$ cat config.mk
export PLATFORM = ihp-sg13g2
export DESIGN_NAME = shot_charge_ctrl
export DESIGN_NICKNAME = d
export VERILOG_FILES = /design/src/rtl/shot_charge_ctrl.sv
export SDC_FILE = /design/constraint.sdc
export NUM_CORES = 1
export LEC_CHECK = 0
export BUFFER_PORTS_ARGS = -buffer_cell sg13g2_buf_2
export CAP_MARGIN = 20
export CORE_MARGIN = 20
export CORE_UTILIZATION = 25
export CTS_BUF_LIST = sg13g2_buf_4
export DETAILED_ROUTE_END_ITERATION = 12
export PLACE_DENSITY_LB_ADDON = 0.3
export SYNTH_ARGS = -nofsm -noshare
export SYNTH_HDL_FRONTEND = slang
export SYNTH_SLANG_ARGS = --single-unit
$ cat constraint.sdc
create_clock -name clk -period 3.8 [get_ports clk]
set_clock_uncertainty 0.05 [all_clocks]
set_input_delay 0.38 -clock clk [delete_from_list [all_inputs] [get_ports clk]]
set_output_delay 0.38 -clock clk [all_outputs]
set_load 0.005 [all_outputs]
$ cat src/rtl/shot_charge_ctrl.sv
// Shot-power meter: ping-pong power ramp while the debounced button is held, one-cycle shot on release, then cooldown.
// Optional build macro SHOT_AUTOFIRE_EN fires automatically after MAX_HOLD_STEPS power steps.
`timescale 1ns/1ps
module shot_charge_ctrl #(
  parameter int TICK_DIV       = 1_000_000,
  parameter int PWR_W          = 8,
  parameter int PWR_MAX        = 200,
  parameter int COOLDOWN_CYC   = 50_000_000,
  parameter int MAX_HOLD_STEPS = 600
) (
  input  logic             clk,
  input  logic             rst_n,
  input  logic             en,
  input  logic             btn_db,
  output logic [PWR_W-1:0] power,
  output logic             charging,
  output logic             busy,
  output logic             shot_valid,
  output logic [PWR_W-1:0] shot_power,
  output logic             shot_auto
);

  localparam int PRE_W = (TICK_DIV > 1) ? $clog2(TICK_DIV) : 1;
  localparam int CD_W  = $clog2(COOLDOWN_CYC + 1);
  localparam logic [PRE_W-1:0] PRE_LAST = PRE_W'(TICK_DIV - 1);
  localparam logic [CD_W-1:0]  CD_LAST  = CD_W'(COOLDOWN_CYC - 1);
  localparam logic [PWR_W-1:0] P_MAX    = PWR_W'(PWR_MAX);

  if (TICK_DIV < 1 || PWR_MAX < 1 || PWR_MAX >= (1 << PWR_W) ||
      COOLDOWN_CYC < 1 || MAX_HOLD_STEPS < 1) begin : g_param_err
    $error("shot_charge_ctrl: parameter out of range");
  end

  typedef enum logic [1:0] {IDLE, CHARGE, COOLDOWN} state_t;

  state_t           state;
  logic             btn_prev;
  logic             dir_up;
  logic [PRE_W-1:0] pre_cnt;
  logic [CD_W-1:0]  cd_cnt;
  logic             rise;
  logic             fall;
  logic [PWR_W:0]   step_nxt;

  // One ping-pong step; returns {next direction (1 = up), next power}.
  function automatic logic [PWR_W:0] pp_step(input logic [PWR_W-1:0] p, input logic up);
    if (up) begin
      if (p == P_MAX) return {1'b0, P_MAX - PWR_W'(1)};
      else            return {1'b1, p + PWR_W'(1)};
    end else begin
      if (p == '0)    return {1'b1, PWR_W'(1)};
      else            return {1'b0, p - PWR_W'(1)};
    end
  endfunction

  assign rise     = btn_db & ~btn_prev;
  assign fall     = ~btn_db & btn_prev;
  assign step_nxt = pp_step(power, dir_up);
  assign charging = (state == CHARGE);
  assign busy     = (state == COOLDOWN);

`ifdef SHOT_AUTOFIRE_EN
  localparam int HOLD_W = $clog2(MAX_HOLD_STEPS + 1);
  localparam logic [HOLD_W-1:0] HOLD_LAST = HOLD_W'(MAX_HOLD_STEPS - 1);
  logic [HOLD_W-1:0] hold_cnt;
`else
  assign shot_auto = 1'b0;
`endif

  always_ff @(posedge clk or negedge rst_n) begin
    if (!rst_n) begin
      state      <= IDLE;
      btn_prev   <= 1'b1;
      dir_up     <= 1'b1;
      pre_cnt    <= '0;
      cd_cnt     <= '0;
      power      <= '0;
      shot_power <= '0;
      shot_valid <= 1'b0;
`ifdef SHOT_AUTOFIRE_EN
      hold_cnt   <= '0;
      shot_auto  <= 1'b0;
`endif
    end else begin
      btn_prev   <= btn_db;
      shot_valid <= 1'b0;
      case (state)
        IDLE: begin
          if (rise && en) begin
            state   <= CHARGE;
            power   <= '0;
            pre_cnt <= '0;
            dir_up  <= 1'b1;
`ifdef SHOT_AUTOFIRE_EN
            hold_cnt <= '0;
`endif
          end
        end
        CHARGE: begin
          if (!en) begin
            state <= IDLE;
            power <= '0;
          end else if (fall) begin
            // Release fires with the pre-step value even on a step edge.
            shot_power <= power;
            shot_valid <= 1'b1;
`ifdef SHOT_AUTOFIRE_EN
            shot_auto  <= 1'b0;
`endif
            state      <= COOLDOWN;
            cd_cnt     <= '0;
          end else if (pre_cnt == PRE_LAST) begin
            pre_cnt         <= '0;
            {dir_up, power} <= step_nxt;
`ifdef SHOT_AUTOFIRE_EN
            hold_cnt <= hold_cnt + HOLD_W'(1);
            if (hold_cnt == HOLD_LAST) begin
              shot_power <= step_nxt[PWR_W-1:0];
              shot_valid <= 1'b1;
              shot_auto  <= 1'b1;
              state      <= COOLDOWN;
              cd_cnt     <= '0;
            end
`endif
          end else begin
            pre_cnt <= pre_cnt + PRE_W'(1);
          end
        end
        COOLDOWN: begin
          if (cd_cnt == CD_LAST) begin
            state <= IDLE;
            power <= '0;
          end else begin
            cd_cnt <= cd_cnt + CD_W'(1);
          end
        end
        default: state <= IDLE;
      endcase
    end
  end

endmodule
==> impl_metrics.env, run 1 <==
export IMPL_status="complete, but fails checks"
export IMPL_violations="fanout limit"
export IMPL_portBuffers=22
export IMPL_rr_endpoint="cd_cnt[3]"
export IMPL_synth_common_cells="67 x dfrbpq_1, 36 x nor2_1, 33 x nand3_1, 31 x o21ai_1"
export IMPL_core_region_area_sq_um=27200
export IMPL_post_route_drc_count=0
export IMPL_synth_nets=430
export IMPL_routed_wl_microns=12300
export IMPL_hold_path_depth=2
export IMPL_firstDrtPassIters=4
export IMPL_gr_total_overflow=0
export IMPL_syn_area_per_cell_sq_um=16.5
export IMPL_tightest_slew_ns=0.319
export IMPL_htreeDepth=4
export IMPL_ant_nets=0
export IMPL_cts_root_buffer="buf_4"
export IMPL_critPathArrivalTime_ns=1.93
export IMPL_endpoint_kind="register"
export IMPL_wire_per_inst_microns=25.7
export IMPL_syn_to_final_growth_pct=5.72
export IMPL_worstSetupStartpointType="register"
export IMPL_cts_resized=0
export IMPL_fin_crit_ns=1.81
export IMPL_hold_ws_ns=0.191
export IMPL_fin_area_sq_um=7440
export IMPL_critPathTopFamily="simple AND/OR/NAND/NOR gates"
export IMPL_routed_via_count=3066
export IMPL_hpwl_microns=9200
export IMPL_n_tap_cell=0
export IMPL_slew_violations=0
export IMPL_postCtsSetupRepairBufs=0
export IMPL_cts_sinks=67
export IMPL_numCtsBuffers=17
export IMPL_clk_pin_slew_ns=0.04
export IMPL_antenna_found_initial=0
export IMPL_ys_ff_latch=67
export IMPL_start_util=0.259
export IMPL_drv_fanout=1
export IMPL_reg2reg_from="cd_cnt[13]"
export IMPL_ys_flop_type="dfrbpq_1"
export IMPL_fin_util=0.273
export IMPL_setup_viol=0
export IMPL_cts_hold_buffers=0
export IMPL_holdPathEnd="btn_prev"
export IMPL_ios=24
export IMPL_clock_path_buffers=2
export IMPL_path_cells="nand4_1 -> nor4_2 -> nand4_1 -> a21oi_2 -> inv_4 -> buf_1 -> buf_1 -> nand3_1 -> mux2_1"
export IMPL_grt_pass1_wl_microns=20000
export IMPL_rows=43
export IMPL_die_h_microns=208
export IMPL_worst_r2r_cell_count=9
export IMPL_synth_top_cell_area_share=0.466
export IMPL_setup_tns_ns=0
export IMPL_stdcell_count=477
export IMPL_die_w_microns=208
export IMPL_fill_cells=1853
export IMPL_grt_pass1_vias=3215
export IMPL_clk_latency_ns=0.29
export IMPL_grtUsageTotal=0.0398
export IMPL_dieArea_sq_um=43200
export IMPL_antennaDiodeCount=0
export IMPL_synth_most_common_cell="dfrbpq_1"
export IMPL_place_congestion=0.462
export IMPL_hp_class="in -> reg"
export IMPL_dp_cells=447
export IMPL_cts_tree="done"
export IMPL_grt_start_max_net_pins=17
export IMPL_post_dp_cell_area_sq_um=7130
export IMPL_critPathSlowestCell="dfrbpq_1"
export IMPL_max_freq_ghz=0.552
export IMPL_slowest_delay_ns=0.23
export IMPL_path_buf_inv=3
export IMPL_first_iter_violations=154
export IMPL_pwr_density_cell_nw_per_um2=204
export IMPL_min_period_over_period=0.477
export IMPL_regArea_sq_um=3280
export IMPL_netlist_instances=426
export IMPL_multiInputGateArea_sq_um=3270
export IMPL_yosys_top_cells_area="dfrbpq_1 47%, mux2_1 5.7%, nand3_1 4.3%, o21ai_1 4.0%, nor2_1 3.7%"
export IMPL_ys_types=35
export IMPL_max_cap_violations=0
export IMPL_vias_per_cell=6.43
export IMPL_hold_viol_final=0
export IMPL_ys_seq_area_frac=0.466
export IMPL_worstPathMaxFanout=8
export IMPL_syn_cell_area_sq_um=7040
export IMPL_grt_setup_unrepaired="no"
export IMPL_fin_nets=470
export IMPL_irDropWorstVdd_v=0.00105
export IMPL_yosysTopAreaCell="dfrbpq_1"
export IMPL_max_slew_margin=0.873
export IMPL_r2r_slack_ns=1.99
export IMPL_leakagePower_nw=1260
export IMPL_drive_above_1_share=0.103
export IMPL_yosys_warnings=1
export IMPL_critical_path_class="reg -> reg"
export IMPL_hp_start="btn_db"
export IMPL_crit_required_ns=3.92
==> layout by cell type (no fill, tap or decap), drive strengths merged <==
master,instances
buf,75
dfrbpq,67
nor2,37
nand3,33
o21ai,31
inv,30
a21oi,24
mux2,22
nand2,21
and4,14
nand4,14
and3,12
nor2b,12
and2,11
nand3b,11
nor3,9
or3,9
xor2,8
nor4,8
xnor2,7
nand2b,6
a221oi,5
a21o,5
a22oi,3
or2,2
tielo,1
==> worst reg2reg max path, stage by stage (launching register included) <==
cell and delay [ns]:
dfrbpq_1 0.23, nand4_1 0.23, nor4_2 0.18, nand4_1 0.17, a21oi_2 0.21, inv_4 0.07, buf_1 0.15, buf_1 0.17
nand3_1 0.08, mux2_1 0.16
==> metrics by stage <==
stage          power, W  worst slack (ns)
2_1_floorplan   0.00114              2.38
3_3_place_gp    0.00118              2.03
3_5_place_dp    0.00118              1.98
4_1_cts         0.00153              1.97
5_1_grt         0.00158              1.80
6_report        0.00152              1.99
==> registers in the layout, summed over array words and instances, names as in the netlist <==
register,count
cd_cnt,26
pre_cnt,20
power,8
shot_power,8
state,2
btn_prev,1
dir_up,1
shot_valid,1
==> metal layers <==
layer   up-vias  part of all wire  wire length [microns]  global-route usage
Metal1     1641                 -                      -                   -
Metal2     1387              0.52                   6340              0.0939
Metal3       38              0.47                   5700              0.0675
Metal4        0             0.018                    217            0.000727
Metal5        -                 0                      0                   0
==> cell families (layout without fill, tap and decap cells) <==
family | count (synthesis) | in the layout | synth area share
flip-flops | 67 | 67 | 0.466
XOR/XNOR | 15 | 15 | 0.0309
other | 1 | 1 | 0.00103
multiplexers | 22 | 22 | 0.0567
AND/OR/NAND/NOR | 199 | 199 | 0.281
buffers and inverters | 54 | 105 | 0.0680
AO/OA/AOI/OAI | 68 | 68 | 0.0964
==> area by class of cell <==
| type | count | area share |
|---|---|---|
| Sequential cell | 67 | 0.441 |
| Multi-Input combinational cell | 304 | 0.440 |
| Clock inverter | 13 | 0.00951 |
| Tie cell | 1 | 0.000975 |
| Clock buffer | 17 | 0.0332 |
| Timing Repair Buffer | 58 | 0.0619 |
| Inverter | 17 | 0.0139 |
==> where the power goes <==
| part | internal, W | total, W | switching, W |
|---|---|---|---|
| clock network | 0.000173 | 0.000355 | 0.000181 |
| registers | 0.00101 | 0.00104 | 0.0000279 |
| logic | 0.0000512 | 0.000126 | 0.0000750 |
| total | 0.00123 | 0.00152 | 0.000284 |
==> worst max path at each step <==
| stage | from | to | slack, ns | cells after the start |
|---|---|---|---|---|
| floorplan | cd_cnt[0] | cd_cnt[9] | 2.38 | 10 |
| global placement | state[0] | shot_power[0] | 2.03 | 8 |
| detailed placement | cd_cnt[13] | cd_cnt[3] | 1.98 | 9 |
| CTS | cd_cnt[13] | cd_cnt[3] | 1.97 | 9 |
| global route | cd_cnt[13] | cd_cnt[5] | 1.80 | 9 |
| finish | cd_cnt[13] | cd_cnt[3] | 1.99 | 9 |
(Power assumes the default switching activity.)
==> run 2: changes to the inputs <==
==> constraint.sdc (replaced) <==
create_clock -name clk -period 1.7 [get_ports clk]
set_clock_uncertainty 0.05 [all_clocks]
set_input_delay 0.17 -clock clk [delete_from_list [all_inputs] [get_ports clk]]
set_output_delay 0.17 -clock clk [all_outputs]
set_load 0.005 [all_outputs]
==> run 2 against run 1 <==
The run still ends with fanout limit unresolved. Clock-buffer cell count is the same. Final area grew 2.0%. Critical path type unchanged. Worst hold slack lost 0.10 ns. Critical endpoint is now cd_cnt[12]. Sequential power grew 120%. Final cell count grew 3.8%. Total power grew 120%.
==> impl_metrics.env, run 2 (synthesis gave the netlist of run 1 again) <==
export IMPL_status="complete, but fails checks"
export IMPL_violations="fanout limit"
export IMPL_post_route_drc_count=0
export IMPL_routed_top_layer="Metal5"
export IMPL_cts_sinks=67
export IMPL_final_cell_mix="67 x dfrbpq_1, 49 x buf_1, 36 x nor2_1, 33 x nand3_1, 31 x o21ai_1"
export IMPL_drive_above_1_share=0.107
export IMPL_antennaDiodeCount=0
export IMPL_grtUsageTotal=0.0415
export IMPL_metal2_length_microns=6570
export IMPL_setup_viol=0
export IMPL_first_iter_violations=158
export IMPL_cp_depth=8
export IMPL_clk_latency_ns=0.30
export IMPL_routed_wl_microns=12400
export IMPL_swShare=0.185
export IMPL_critPathSlowestCell="dfrbpq_1"
export IMPL_cts_root_buffer="buf_4"
export IMPL_rows=43
export IMPL_endpoint_kind="register"
export IMPL_grt_start_max_net_pins=17
export IMPL_worstSetupStartpointType="register"
export IMPL_firstDrtPassIters=4
export IMPL_worst_r2r_cell_count=8
export IMPL_drv_fanout=1
export IMPL_hp_class="in -> async"
export IMPL_max_cap_violations=0
export IMPL_largest_reg_flops=26
export IMPL_fin_crit_ns=1.51
export IMPL_total_power_w=0.00340
export IMPL_routed_via_count=3141
export IMPL_critPathTopFamily="simple AND/OR/NAND/NOR gates"
export IMPL_critPathArrivalTime_ns=1.63
export IMPL_clock_path_buffers=2
export IMPL_r2r_slack_ns=0.19
export IMPL_crit_start="cd_cnt[0]"
export IMPL_fill_cells=1872
export IMPL_p_seq_frac=0.681
export IMPL_tightest_slew_ns=0.286
export IMPL_irDropWorstVdd_v=0.00573
export IMPL_die_h_microns=208
export IMPL_critical_path_class="reg -> reg"
export IMPL_antenna_found_initial=0
export IMPL_cts_tree="done"
export IMPL_leakagePower_nw=1250
export IMPL_htreeDepth=4
export IMPL_n_tap_cell=0
export IMPL_max_slew_margin=0.886
export IMPL_ios=24
export IMPL_hpwl_microns=9440
export IMPL_clk_pin_slew_ns=0.05
export IMPL_grt_pass1_vias=3310
export IMPL_wire_per_inst_microns=25.0
export IMPL_numCtsBuffers=17
export IMPL_top_register="cd_cnt"
export IMPL_fin_nets=488
export IMPL_dieArea_sq_um=43200
export IMPL_vias_per_cell=6.35
export IMPL_place_congestion=0.462
export IMPL_slew_violations=0
export IMPL_slowest_delay_ns=0.23
export IMPL_rr_endpoint="cd_cnt[12]"
export IMPL_portBuffers=22
export IMPL_final_common_cell="dfrbpq_1"
export IMPL_p_clk_frac=0.231
export IMPL_die_w_microns=208
export IMPL_pwr_share_comb=0.089
export IMPL_grt_setup_unrepaired="no"
export IMPL_start_util=0.259
export IMPL_worstPathMaxFanout=8
export IMPL_hold_viol_final=0
export IMPL_pwr_density_cell_nw_per_um2=448
export IMPL_dr_wl_metal4_microns=161
export IMPL_min_period_over_period=0.888
export IMPL_ant_nets=0
export IMPL_crit_required_ns=1.82
export IMPL_gr_total_overflow=0
export IMPL_core_region_area_sq_um=27200
export IMPL_p_sw_w=0.000630
export IMPL_endpoint="cd_cnt[12]"
export IMPL_path_cells="and2_1 -> and3_1 -> nand4_1 -> a21oi_2 -> buf_4 -> buf_1 -> or3_1 -> a21oi_1"
export IMPL_grt_pass1_wl_microns=20600
export IMPL_setup_tns_ns=0
export IMPL_max_freq_ghz=0.662
export IMPL_internal_power_w=0.00277
export IMPL_metal3_length_microns=5660
export IMPL_syn_to_final_growth_pct=7.89
export IMPL_path_buf_inv=2
export IMPL_top_regs="cd_cnt: 26 flops, pre_cnt: 20 flops"
export IMPL_reg2reg_from="cd_cnt[0]"
[run 2: worst min path at each step]
| stage | start | end | slack [ns] |
|---|---|---|---|
| 2_1_floorplan | btn_db | btn_prev | 0.17 |
| 3_3_place_gp | cd_cnt[17] | cd_cnt[17] | 0.25 |
| 3_5_place_dp | pre_cnt[2] | pre_cnt[2] | 0.26 |
| 4_1_cts | en | state[0] | 0.08 |
| 5_1_grt | rst_n | cd_cnt[19] | 0.08 |
| 6_report | rst_n | cd_cnt[21] | 0.09 |
[run 2: metrics by stage]
stage | setup slack, ns | hold slack (ns) | cell area (sq um) | std cells | util
4_1_cts | 0.136 | 0.0764 | 7570 | 493 | 0.278
6_report | 0.190 | 0.0864 | 7600 | 495 | 0.279
3_5_place_dp | 0.159 | 0.256 | 7240 | 462 | 0.266
5_1_grt | 0.0352 | 0.0798 | 7600 | 495 | 0.279
3_3_place_gp | 0.196 | 0.254 | 7240 | 462 | 0.266
2_1_floorplan | 0.277 | 0.171 | 7040 | 426 | -
[run 2: what timing repair did]
item | 4_1_cts | 5_1_grt
gates resized for setup | 0 | 2
setup endpoints to repair | 0 | 15
endpoints found under the hold margin | 1 | 0
setup buffers | 0 | 2
hold buffers | 1 | 0
[run 2: cell type report]
class                   count  area (sq um)  share of cell area
clock buffers              17           247              0.0325
clock inverters            13          70.8             0.00932
inverters                  17           103              0.0136
multi-input cells         304          3270               0.431
flip-flops and latches     67          3280               0.432
tie cells                   1          7.26            0.000956
repair buffers             76           613              0.0807
[run 2: per-layer routing]
metal / track usage / vias up
Metal1: - / 1683
Metal2: 0.0990 / 1413
Metal3: 0.0700 / 43
Metal4: 0 / 2
Metal5: 0 / -
[run 2: power groups by stage]
stage | clock [W] | combinational (W) | sequential, W
detailed placement | 0 | 0.000301 | 0.00234
finish | 0.000785 | 0.000301 | 0.00232
floorplan | 0 | 0.000211 | 0.00233
CTS | 0.000820 | 0.000305 | 0.00231
global placement | 0 | 0.000297 | 0.00234
global route | 0.000882 | 0.000342 | 0.00232
[run 2: worst reg2reg max path, stage by stage (launching register included)]
cell and delay [ns]:
dfrbpq_1 0.23, and2_1 0.15, and3_1 0.18, nand4_1 0.15
a21oi_2 0.14, buf_4 0.14, buf_1 0.16, or3_1 0.13
a21oi_1 0.06
==> run 3: changes to the inputs <==
--- a/config.mk
+++ b/config.mk
@@ -12,6 +12,7 @@
 export CTS_BUF_LIST = sg13g2_buf_4
 export DETAILED_ROUTE_END_ITERATION = 12
 export PLACE_DENSITY_LB_ADDON = 0.3
+export REMOVE_ABC_BUFFERS = 1
 export SYNTH_ARGS = -nofsm -noshare
 export SYNTH_HDL_FRONTEND = slang
 export SYNTH_SLANG_ARGS = --single-unit
==> run 3 against run 2 <==
The run still ends with fanout limit unresolved. Global-route usage hardly changed. Largest power group unchanged. Critical path type unchanged. Worst hold slack gained 0.0062 ns. Worst setup slack worse by 0.073 ns. Core utilization decreased by 0.073 points. Largest cell class unchanged. Critical path depth unchanged.
==> impl_metrics.env, run 3 (synthesis gave the netlist of run 1 again) <==
export IMPL_critPathSlowestCell="dfrbpq_1"
export IMPL_hpwl_microns=9430
export IMPL_fin_util=0.278
export IMPL_dieArea_sq_um=43200
export IMPL_hold_ws_ns=0.0926
export IMPL_grt_pass1_vias=3273
export IMPL_htreeDepth=4
export IMPL_final_common_cell="dfrbpq_1"
export IMPL_cts_sinks=67
export IMPL_top_regs="cd_cnt: 26 flops, pre_cnt: 20 flops"
export IMPL_ant_nets=0
export IMPL_gr_total_overflow=0
export IMPL_firstDrtPassIters=4
export IMPL_critical_path_class="reg -> reg"
export IMPL_cts_root_buffer="buf_4"
export IMPL_grtUsageTotal=0.0418
export IMPL_critPathMostFrequentCell="nand4_1"
export IMPL_irDropWorstVdd_v=0.00363
export IMPL_min_period_over_period=0.931
export IMPL_post_route_drc_count=0
export IMPL_critPathArrivalTime_ns=1.70
export IMPL_pwr_density_cell_nw_per_um2=449
export IMPL_portBuffers=22
export IMPL_wire_per_inst_microns=25.4
export IMPL_ios=24
export IMPL_clk_latency_ns=0.29
export IMPL_first_iter_violations=165
export IMPL_endpoint_kind="register"
export IMPL_clk_pin_slew_ns=0.04
export IMPL_numCtsBuffers=17
export IMPL_fin_nets=484
export IMPL_fill_cells=1869
export IMPL_die_w_microns=208
export IMPL_grt_pass1_wl_microns=20500
export IMPL_start_util=0.259
export IMPL_total_power_w=0.00340
export IMPL_slew_violations=0
export IMPL_core_region_area_sq_um=27200
export IMPL_n_tap_cell=0
export IMPL_post_dp_cell_area_sq_um=7230
export IMPL_violations="fanout limit"
export IMPL_cts_tree="done"
export IMPL_setup_viol=0
export IMPL_tightest_slew_ns=0.270
export IMPL_cts_resized=0
export IMPL_hold_viol_final=0
export IMPL_path_cells="nand4_1 -> nor4_2 -> nand4_1 -> a21oi_2 -> buf_2 -> buf_1 -> o21ai_1 -> a21oi_1"
export IMPL_grt_start_max_net_pins=17
export IMPL_top_register="cd_cnt"
export IMPL_leakagePower_nw=1250
export IMPL_fin_area_sq_um=7580
export IMPL_syn_to_final_growth_pct=7.60
export IMPL_clock_path_buffers=2
export IMPL_critPathTopFamily="simple AND/OR/NAND/NOR gates"
export IMPL_antennaDiodeCount=0
export IMPL_antenna_found_initial=0
export IMPL_status="complete, but fails checks"
export IMPL_crit_required_ns=1.81
export IMPL_drv_fanout=1
export IMPL_rows=43
export IMPL_place_congestion=0.474
export IMPL_max_freq_ghz=0.632
export IMPL_die_h_microns=208
export IMPL_max_slew_margin=0.892
export IMPL_worstSetupStartpointType="register"
export IMPL_drive_above_1_share=0.108
export IMPL_routed_wl_microns=12500
export IMPL_hp_class="in -> async"
export IMPL_worstPathMaxFanout=8
export IMPL_setup_tns_ns=0
export IMPL_vias_per_cell=6.42
export IMPL_path_buf_inv=2
export IMPL_fin_crit_ns=1.58
export IMPL_routed_via_count=3152
export IMPL_final_cell_mix="67 x dfrbpq_1, 45 x buf_1, 36 x nor2_1, 33 x nand3_1, 31 x o21ai_1"
export IMPL_max_cap_violations=0
export IMPL_largest_reg_flops=26
export IMPL_slowest_delay_ns=0.23
run 3: cell types whose count changed in the layout (fill, tap and decap cells not counted), sizes merged:
cell and delta:
buf -4
run 3: repair_timing:
item                                    CTS  global route
endpoints found under the setup margin    0             7
hold endpoints to repair                  1             0
hold buffers                              1             0
setup buffers                             0             1
run 3: power by group:
group          internal [W]  switching [W]
Clock              0.000386       0.000395
Combinational      0.000127       0.000174
Sequential          0.00226      0.0000607
Total               0.00277       0.000629
run 3: per-stage QoR:
stage                     setup WS, ns  cells
after floorplan                 -0.138    389
after global placement           0.154    459
after detailed placement         0.119    459
after CTS                        0.102    490
after global routing           -0.0101    491
final                            0.117    491
run 3: cell type report:
| class | instances | area (sq um) | share of cell area |
|---|---|---|---|
| Clock buffer | 17 | 247 | 0.0326 |
| Clock inverter | 13 | 70.8 | 0.00934 |
| Inverter | 17 | 103 | 0.0137 |
| Multi-Input combinational cell | 304 | 3270 | 0.432 |
| Sequential cell | 67 | 3280 | 0.433 |
| Tie cell | 1 | 7.26 | 0.000958 |
| Timing Repair Buffer | 72 | 593 | 0.0783 |
run 3: final timing paths:
| path | end | cells past startpoint | from | slack [ns] |
|---|---|---|---|---|
| min in group clk | state[0] | 3 | en | 0.10 |
| setup / recovery | cd_cnt[12] | 8 | cd_cnt[14] | 0.12 |
| hold / removal | pre_cnt[13] | 1 | rst_n | 0.09 |
| setup reg to reg | cd_cnt[12] | 8 | cd_cnt[14] | 0.12 |
| hold reg to reg | shot_power[2] | 1 | shot_power[2] | 0.27 |
| max in group asynchronous | shot_power[3] | 3 | rst_n | 1.07 |
run 3: worst reg2reg max path, delay by kind of cell (launching register included):
family,cells,stage delay [ns]
buf+inv,2,0.31
compound gates,3,0.34
simple gates,3,0.53
flops,1,0.23
run 3: layer usage:
metal	vias to the layer above	GRT usage	wire, microns
Metal3	35	0.0655	5380
Metal1	1668	-	-
Metal4	0	0	136
Metal5	-	0	0
Metal2	1449	0.106	6970
